File: config.mk
export PLATFORM = ihp-sg13g2
export DESIGN_NAME = ekf_stage_seq
export DESIGN_NICKNAME = d
export VERILOG_FILES = /design/src/rtl/ekf_stage_seq.sv
export SDC_FILE = /design/constraint.sdc
export NUM_CORES = 1
export LEC_CHECK = 0
export ABC_AREA = 1
export BUFFER_PORTS_ARGS = -buffer_cell sg13g2_buf_2
export CAP_MARGIN = 20
export CORE_MARGIN = 22
export CORE_UTILIZATION = 50
export CTS_BUF_LIST = sg13g2_buf_4
export CTS_CLUSTER_SIZE = 8
export DETAILED_ROUTE_END_ITERATION = 7
export GPL_TIMING_DRIVEN = 0
export PLACE_DENSITY = 0.74
export SYNTH_ARGS = -nofsm -noshare
export SYNTH_HDL_FRONTEND = slang
export SYNTH_SLANG_ARGS = --single-unit
export TNS_END_PERCENT = 50
File: constraint.sdc
create_clock -name clk -period 1.43 [get_ports clk]
set_input_delay 0.2145 -clock clk [delete_from_list [all_inputs] [get_ports clk]]
set_output_delay 0.2145 -clock clk [all_outputs]
set_load 0.02 [all_outputs]
File: src/rtl/ekf_stage_seq.sv
// Stage sequencer for the EKF-SLAM accelerator: runs one or more RSA passes
// per one-hot stage request, each followed by a nonlinear-unit handshake.
module ekf_stage_seq #(
    parameter int STAGE_NUM  = 3,
    parameter int ROW_LEN    = 10,
    parameter int SEQ_CNT_DW = 5,
    parameter int TO_DW      = 16,
    parameter int TO_CYC     = 1000
) (
    input  logic                  clk,
    input  logic                  sys_rst,
    input  logic [ROW_LEN-1:0]    landmark_num,
    input  logic [STAGE_NUM-1:0]  stage_val,
    output logic [STAGE_NUM-1:0]  stage_rdy,
    output logic [STAGE_NUM-1:0]  stage_done,
    output logic                  stage_err,
    output logic                  rsa_start,
    output logic [STAGE_NUM-1:0]  rsa_mode,
    input  logic                  rsa_done,
    output logic [SEQ_CNT_DW-1:0] seq_idx,
    output logic [STAGE_NUM-1:0]  nonlinear_m_val,
    input  logic [STAGE_NUM-1:0]  nonlinear_s_rdy,
    output logic [STAGE_NUM-1:0]  nonlinear_m_rdy,
    input  logic [STAGE_NUM-1:0]  nonlinear_s_val
);

    localparam int UPD_BIT  = 2;
    localparam int PASS_MAX = (1 << SEQ_CNT_DW) - 1;
    localparam int LW       = (ROW_LEN > SEQ_CNT_DW) ? ROW_LEN : SEQ_CNT_DW;

    typedef enum logic [2:0] {
        S_IDLE,
        S_LAUNCH,
        S_CALC,
        S_NL_REQ,
        S_NL_RSP,
        S_DONE
    } state_t;

    state_t                state;
    state_t                state_n;
    logic [STAGE_NUM-1:0]  mode_n;
    logic [SEQ_CNT_DW-1:0] idx_n;
    logic [SEQ_CNT_DW-1:0] pass_total;
    logic [SEQ_CNT_DW-1:0] total_n;
    logic [SEQ_CNT_DW-1:0] upd_total;
    logic [SEQ_CNT_DW:0]   idx_next;
    logic [LW-1:0]         lm_w;
    logic [TO_DW-1:0]      wd_cnt;
    logic                  err_n;
    logic                  req_onehot;
    logic                  counting;
    logic                  wd_hit;

    always_comb begin
        req_onehot = (stage_val != '0) &&
                     ((stage_val & (stage_val - STAGE_NUM'(1))) == '0);
        lm_w       = LW'(landmark_num);
        upd_total  = (lm_w > LW'(PASS_MAX)) ? SEQ_CNT_DW'(PASS_MAX)
                                            : SEQ_CNT_DW'(lm_w);
        idx_next   = {1'b0, seq_idx} + {{SEQ_CNT_DW{1'b0}}, 1'b1};
        counting   = (state == S_CALC) || (state == S_NL_REQ) ||
                     (state == S_NL_RSP);
        wd_hit     = (TO_CYC != 0) && counting &&
                     (wd_cnt == TO_DW'(TO_CYC - 1));
    end

    always_comb begin
        state_n = state;
        mode_n  = rsa_mode;
        idx_n   = seq_idx;
        total_n = pass_total;
        err_n   = 1'b0;
        unique case (state)
            S_IDLE: begin
                if (req_onehot) begin
                    if (stage_val[UPD_BIT] && landmark_num == '0) begin
                        err_n = 1'b1;
                    end else begin
                        mode_n  = stage_val;
                        idx_n   = '0;
                        total_n = stage_val[UPD_BIT] ? upd_total
                                                     : SEQ_CNT_DW'(1);
                        state_n = S_LAUNCH;
                    end
                end else if (stage_val != '0) begin
                    err_n = 1'b1;
                end
            end
            S_LAUNCH: state_n = S_CALC;
            S_CALC: begin
                if (rsa_done) state_n = S_NL_REQ;
            end
            S_NL_REQ: begin
                if ((nonlinear_s_rdy & rsa_mode) != '0) state_n = S_NL_RSP;
            end
            S_NL_RSP: begin
                if ((nonlinear_s_val & rsa_mode) != '0) begin
                    if (idx_next < {1'b0, pass_total}) begin
                        idx_n   = idx_next[SEQ_CNT_DW-1:0];
                        state_n = S_LAUNCH;
                    end else begin
                        state_n = S_DONE;
                    end
                end
            end
            S_DONE: begin
                mode_n  = '0;
                state_n = S_IDLE;
            end
            default: begin
                mode_n  = '0;
                state_n = S_IDLE;
            end
        endcase
        // A handshake landing on the timeout edge still wins.
        if (wd_hit && state_n == state) begin
            err_n   = 1'b1;
            mode_n  = '0;
            state_n = S_IDLE;
        end
    end

    always_ff @(posedge clk) begin
        if (sys_rst) begin
            state           <= S_IDLE;
            rsa_mode        <= '0;
            seq_idx         <= '0;
            pass_total      <= '0;
            wd_cnt          <= '0;
            stage_rdy       <= '1;
            stage_done      <= '0;
            stage_err       <= 1'b0;
            rsa_start       <= 1'b0;
            nonlinear_m_val <= '0;
            nonlinear_m_rdy <= '0;
        end else begin
            state      <= state_n;
            rsa_mode   <= mode_n;
            seq_idx    <= idx_n;
            pass_total <= total_n;
            if (state_n != state)
                wd_cnt <= '0;
            else if (counting && wd_cnt != '1)
                wd_cnt <= wd_cnt + TO_DW'(1);
            stage_rdy       <= (state_n == S_IDLE) ? '1 : '0;
            stage_done      <= (state_n == S_DONE) ? rsa_mode : '0;
            stage_err       <= err_n;
            rsa_start       <= (state_n == S_LAUNCH);
            nonlinear_m_val <= (state_n == S_NL_REQ) ? mode_n : '0;
            nonlinear_m_rdy <= (state_n == S_NL_RSP) ? mode_n : '0;
        end
    end

endmodule

==> results of run 1 <==
## registers in the layout, summed over array words and instances, names as in the netlist
| register | flops |
|---|---|
| stage_err | 1 |
| state | 3 |
| rsa_mode | 3 |
| rsa_start | 1 |
| pass_total | 5 |
| nonlinear_m_val | 3 |
| wd_cnt | 16 |
| stage_done | 3 |
| seq_idx | 5 |
| nonlinear_m_rdy | 3 |
| stage_rdy | 1 |
## Yosys cell counts
master / number
a21o_1: 1
a21oi_1: 35
a21oi_2: 1
a22oi_1: 3
and2_1: 1
and3_1: 2
buf_1: 3
buf_8: 4
dfrbpq_1: 44
inv_1: 41
inv_2: 3
nand2_1: 41
nand2_2: 19
nand2b_1: 8
nand3_1: 16
nand3b_1: 1
nand4_1: 1
nor2_1: 37
nor2_2: 5
nor2b_1: 5
nor2b_2: 2
nor3_1: 15
nor3_2: 14
nor4_1: 2
nor4_2: 1
o21ai_1: 10
tiehi: 1
xnor2_1: 12
xor2_1: 2
## cell type report
type,instances,share of cell area (%)
Tie cell,44,4.74
Clock buffer,9,1.94
Sequential cell,44,32.3
Inverter,44,3.85
Clock inverter,4,0.323
Buffer,7,1.72
Multi-Input combinational cell,234,35.9
Timing Repair Buffer,135,19.2
## per-stage QoR
| stage | power [mW] | worst slack (ns) | cells |
|---|---|---|---|
| 2_1_floorplan | 2.32 | 0.0836 | 373 |
| 5_1_grt | 3.49 | -0.156 | 521 |
| 6_report | 3.35 | -0.0679 | 521 |
| 3_5_place_dp | 2.52 | -0.601 | 423 |
| 4_1_cts | 3.12 | 0.000578 | 496 |
| 3_3_place_gp | 2.49 | -0.209 | 416 |
## power by group
part,internal (mW),total [mW],switching (mW)
Clock,0.239,0.511,0.272
Sequential,1.80,1.86,0.0605
Combinational,0.449,0.977,0.528
Total,2.49,3.35,0.860
## layout by cell type (no fill, tap or decap), drive strengths merged
cell,Yosys,routed
nand3,16,16
buf,7,151
nor4,3,3
and3,2,2
nor2b,7,7
nor3,29,29
and2,1,1
a22oi,3,3
nand3b,1,1
tiehi,1,44
xnor2,12,12
nand2,60,60
a21oi,36,36
o21ai,10,10
a21o,1,1
nand2b,8,8
dfrbpq,44,44
nand4,1,1
nor2,42,42
inv,44,48
xor2,2,2
## how the worst max path moves through the flow
stage | slack (ns) | cells after the start | startpoint | to
2_1_floorplan | 0.08 | 14 | landmark_num[8] | wd_cnt[0]
3_3_place_gp | -0.21 | 14 | landmark_num[8] | seq_idx[2]
3_5_place_dp | -0.60 | 18 | landmark_num[8] | wd_cnt[11]
4_1_cts | 0.0006 | 21 | landmark_num[4] | stage_err
5_1_grt | -0.16 | 15 | wd_cnt[1] | wd_cnt[11]
6_report | -0.07 | 15 | wd_cnt[1] | wd_cnt[11]
## per-layer routing
| metal | wire length, µm | GRT usage (%) | vias to the layer above |
|---|---|---|---|
| Metal3 | 4050 | 9.52 | 108 |
| Metal2 | 6100 | 19.5 | 1216 |
| Metal1 | - | - | 1438 |
| Metal4 | 667 | 0.306 | 0 |
| Metal5 | 0 | 0 | - |
## kinds of logic (layout without fill, tap and decap cells)
family / after synthesis / in the layout / synth area share, %
buf+inv: 51 / 199 / 7.56
xor+xnor: 14 / 14 / 4.25
compound gates: 50 / 50 / 9.80
simple gates: 170 / 170 / 33.1
other cells: 1 / 44 / 0.152
flops: 44 / 44 / 45.1
## timing repair
action | CTS | global route
gates resized for setup | 31 | 56
endpoints found under the setup margin | 32 | 35
pin swaps | 15 | 47
setup buffers | 61 | 37
==> flow_summary.toml, run 1 <==
[outcome]
outcome = "finished with violations"
violations = "setup timing"

[logic_synthesis]
synth_top_area_cell = "dfrbpq_1"
syn_inst = 330
yosysWarningCount = 1
ys_seq_elements = 44
yosysUniqueCellTypes = 29
yosysTopAreaCellShare_pct = 45.1
syn_area_um2 = 4780
synth.area.top_cells = "dfrbpq_1 45%, a21oi_1 6.6%, nand2_1 6.2%, nor2_1 5.6%, nor3_2 4.8%"
seq_area_frac_synth_pct = 45.1
syn_avg_cell_area_um2 = 14.5

[detailed_routing]
drc = 0
wl_per_cell_um = 20.8
drtPass1Iterations = 4
ant_nets = 0
drt_wl_total_um = 10800
num_vias = 2762
viasPerCell = 5.30
first_iter_violations = 152

[run]
maxCapViolCount = 0

[min_path]
hp-class = "in -> reg"
worst_hold_path.endpoint = "state[1]"
min-delay-start = "sys_rst"
hold_path_depth = 2

[sta]
final_hold_viol_count = 0
min_period_ns = 1.50
slew_viol_final = 0
fmax_mhz = 668
fanout_violations = 0
setup_viol = 12
postLayoutSetupSlackWorst_ns = -0.0679
slew_headroom_pct = 90.5
rsz0062_at_grt = "yes"
period_share_pct = 105
fin_skew_ns = 0.00547
hold_slack_ns = 0.148
tns_ns = -0.270
max_slew.worst_pin.slew_ns = 0.238

[die]
well_tap_count = 0
fp-row-count = 25
start_util_pct = 51.9
die_w_um = 142
io-pin-count = 44
die_area_um2 = 20100
die_y_um = 142
core_um2 = 9210

[layout]
n_antenna_cell = 0
fillers = 418
postLayoutCoreUtil_pct = 73.2
finalInstanceArea_um2 = 6740
multi_input_area_um2 = 2420
areaGrowthSynthToFinish_pct = 41.1
fin_nets = 541
drive_gt1_share_pct = 33.6
seqCellArea_um2 = 2180

[worst_setup_path]
critPathRequiredTime_ns = 1.54
r2r_slack_ns = -0.07
endpoint_kind = "register"
crit_fanout = 3
cpPeakStageDelay_ns = 0.20
worst-setup-path-type = "reg -> reg"
path_buf_inv = 3
cp_slowest_cell = "dfrbpq_2"
reg2reg_to = "wd_cnt[11]"
crit_path_cell_trace = "nand2_2 -> nor2_2 -> buf_2 -> nand2_2 -> nor2b_2 -> nand2_2 -> buf_1 -> nor2_2 -> nand2b_1 -> nor2_2 -> buf_1 -> xnor2_1 -> nor2_1 -> a21oi_2 -> nor3_2"
rr_startpoint = "wd_cnt[1]"
cp.arrival_ns = 1.60
ff2ff_path_depth = 15
crit_family = "simple AND/OR/NAND/NOR gates"
startpoint_type = "register"

[power]
powerDensity_nw_per_um2 = 496
vdd_drop_max_mv = 7.64
leakagePower_nw = 199

[placement]
portBuffers = 43
gp_congestion = 0.483
placed_area_um2 = 5530
dp_hpwl_um = 6680

[clocking]
cts_tree = "built"
cts_htree_levels = 3
clk_latency_ns = 0.23
cts-root-buf = "buf_4"
cts_sinks = 44
numCtsBuffers = 9
clock_path_buffers = 2
hold_buffers = 0
path_clk_slew_ns = 0.04

[global_route]
grt-ovfl-total = 0
grt_pass1_wl_um = 15700
first_global_vias = 2600
grt_usage_pct = 7.00
grt_max_degree = 9
grt_antenna_before_repair = 0
Note: power is estimated with default switching activity, not from simulation.
==> inputs of run 2 (changes only) <==
Settings changed: PLACE_DENSITY 0.74 to 0.73.
==> flow_summary.toml, run 2 (same netlist as run 1, synthesis figures left out) <==
[sta]
period_share_pct = 107
max_slew.worst_pin.slew_ns = 0.216
final_hold_viol_count = 0
slew_viol_final = 0
postLayoutSetupSlackWorst_ns = -0.105
fanout_violations = 0
setup_viol = 22
rsz0062_at_grt = "yes"
slew_headroom_pct = 91.4
min_period_ns = 1.53
fin_skew_ns = 0.00800
fmax_mhz = 652

[global_route]
grt-ovfl-total = 0
grt_usage_pct = 6.90
grt_antenna_before_repair = 0
first_global_vias = 2565
grt_max_degree = 9
grt_pass1_wl_um = 15500

[clocking]
cts_tree = "built"
cts-root-buf = "buf_4"
path_clk_slew_ns = 0.05
numCtsBuffers = 9
cts_htree_levels = 3
cts_sinks = 44
hold_buffers = 0
clock_path_buffers = 2
clk_latency_ns = 0.23

[worst_setup_path]
cp.arrival_ns = 1.64
critPathRequiredTime_ns = 1.53
worst-setup-path-type = "reg -> reg"
cpPeakStageDelay_ns = 0.21
crit_path_cell_trace = "nand3_1 -> xnor2_1 -> nor2_2 -> a21oi_2 -> nand2_2 -> nand2_2 -> nand2_2 -> nand2_2 -> nand2_2 -> nand2_2 -> nand2_2 -> buf_8 -> buf_16 -> nor3_2"
endpoint_kind = "register"
crit_family = "simple AND/OR/NAND/NOR gates"
crit_fanout = 8
cp_common_cell = "nand2_2"
path_buf_inv = 2
startpoint_type = "register"
cp_slowest_cell = "dfrbpq_2"

[layout]
largest-register = "wd_cnt"
n_antenna_cell = 0
postLayoutCoreUtil_pct = 71.6
areaGrowthSynthToFinish_pct = 38.0
top_regs = "wd_cnt x16, pass_total x5, seq_idx x5"
layout_commonest_cell = "buf_1"
finalInstanceArea_um2 = 6590
largest_reg_flops = 16
fillers = 456
layout_common_cells = "75 x buf_1, 51 x buf_2, 44 x tiehi"
fin_nets = 536
drive_gt1_share_pct = 32.2

[die]
io-pin-count = 44
die_area_um2 = 20100
well_tap_count = 0
die_y_um = 142
die_w_um = 142
fp-row-count = 25
start_util_pct = 51.9
core_um2 = 9210

[detailed_routing]
num_vias = 2647
ant_nets = 0
drt_wl_total_um = 10500
drtPass1Iterations = 4
drc = 0
viasPerCell = 5.13
wl_per_cell_um = 20.3
first_iter_violations = 132

[outcome]
outcome = "finished with violations"
violations = "setup timing"

[placement]
gp_congestion = 0.480
placed_area_um2 = 5530
portBuffers = 43
dp_hpwl_um = 6780

[run]
maxCapViolCount = 0

[power]
leakagePower_nw = 199
vdd_drop_max_mv = 7.25
powerDensity_nw_per_um2 = 500

[min_path]
hp-class = "in -> reg"
==> run 2: worst paths after layout <==
kind	slack, ns	depth (start not counted)	startpoint	to
max	-0.10	14	seq_idx[2]	wd_cnt[10]
min	0.12	2	sys_rst	state[1]
max reg2reg	-0.10	14	seq_idx[2]	wd_cnt[10]
min reg2reg	0.32	2	pass_total[4]	pass_total[4]
==> run 2: report_power, final <==
part	total [mW]	switching [mW]	internal, mW
combinational	0.923	0.531	0.392
clock	0.522	0.282	0.240
sequential	1.85	0.0565	1.80
==> run 2: cell type report <==
type / instances / area, µm² / share of cell area [%]
flip-flops and latches: 44 / 2180 / 33.0
plain buffers: 7 / 116 / 1.76
clock inverters: 4 / 21.8 / 0.330
tie cells: 44 / 319 / 4.84
inverters: 44 / 254 / 3.85
repair buffers: 130 / 1150 / 17.5
multi-input cells: 234 / 2420 / 36.7
clock buffers: 9 / 131 / 1.98
==> run 2: per-stage QoR <==
step / std cells / setup WS (ns) / TNS (ns) / hold slack (ns) / total power [mW]
6_report: 516 / -0.105 / -1.37 / 0.120 / 3.30
5_1_grt: 516 / -0.215 / -4.18 / 0.0974 / 3.45
4_1_cts: 498 / 0.00462 / 0 / 0.108 / 3.16
3_5_place_dp: 423 / -0.581 / -10.89 / 0.300 / 2.53
3_3_place_gp: 416 / -0.202 / -3.65 / 0.293 / 2.50
2_1_floorplan: 373 / 0.0836 / 0 / 0.277 / 2.32
==> run 2: per-layer routing <==
| layer | GRT usage, % | vias to the layer above | part of all wire [%] | wire [µm] |
|---|---|---|---|---|
| Metal1 | - | 1432 | - | - |
| Metal2 | 19.0 | 1141 | 57 | 5980 |
| Metal3 | 9.56 | 74 | 39 | 4070 |
| Metal4 | 0.353 | 0 | 4.0 | 417 |
| Metal5 | 0 | - | 0 | 0 |
==> run 2: timing repair <==
item	4_1_cts	5_1_grt
pin swaps	18	29
setup endpoints to repair	32	30
setup buffers	63	26
gates resized for setup	36	40
hold endpoints to repair	0	0
==> run 2: worst register-to-register path, stage by stage, from the launching register on <==
cell,delay (ns)
dfrbpq_2,0.21
nand3_1,0.17
xnor2_1,0.18
nor2_2,0.08
a21oi_2,0.08
nand2_2,0.06
nand2_2,0.04
nand2_2,0.05
nand2_2,0.08
nand2_2,0.08
nand2_2,0.04
nand2_2,0.08
buf_8,0.10
buf_16,0.08
nor3_2,0.09
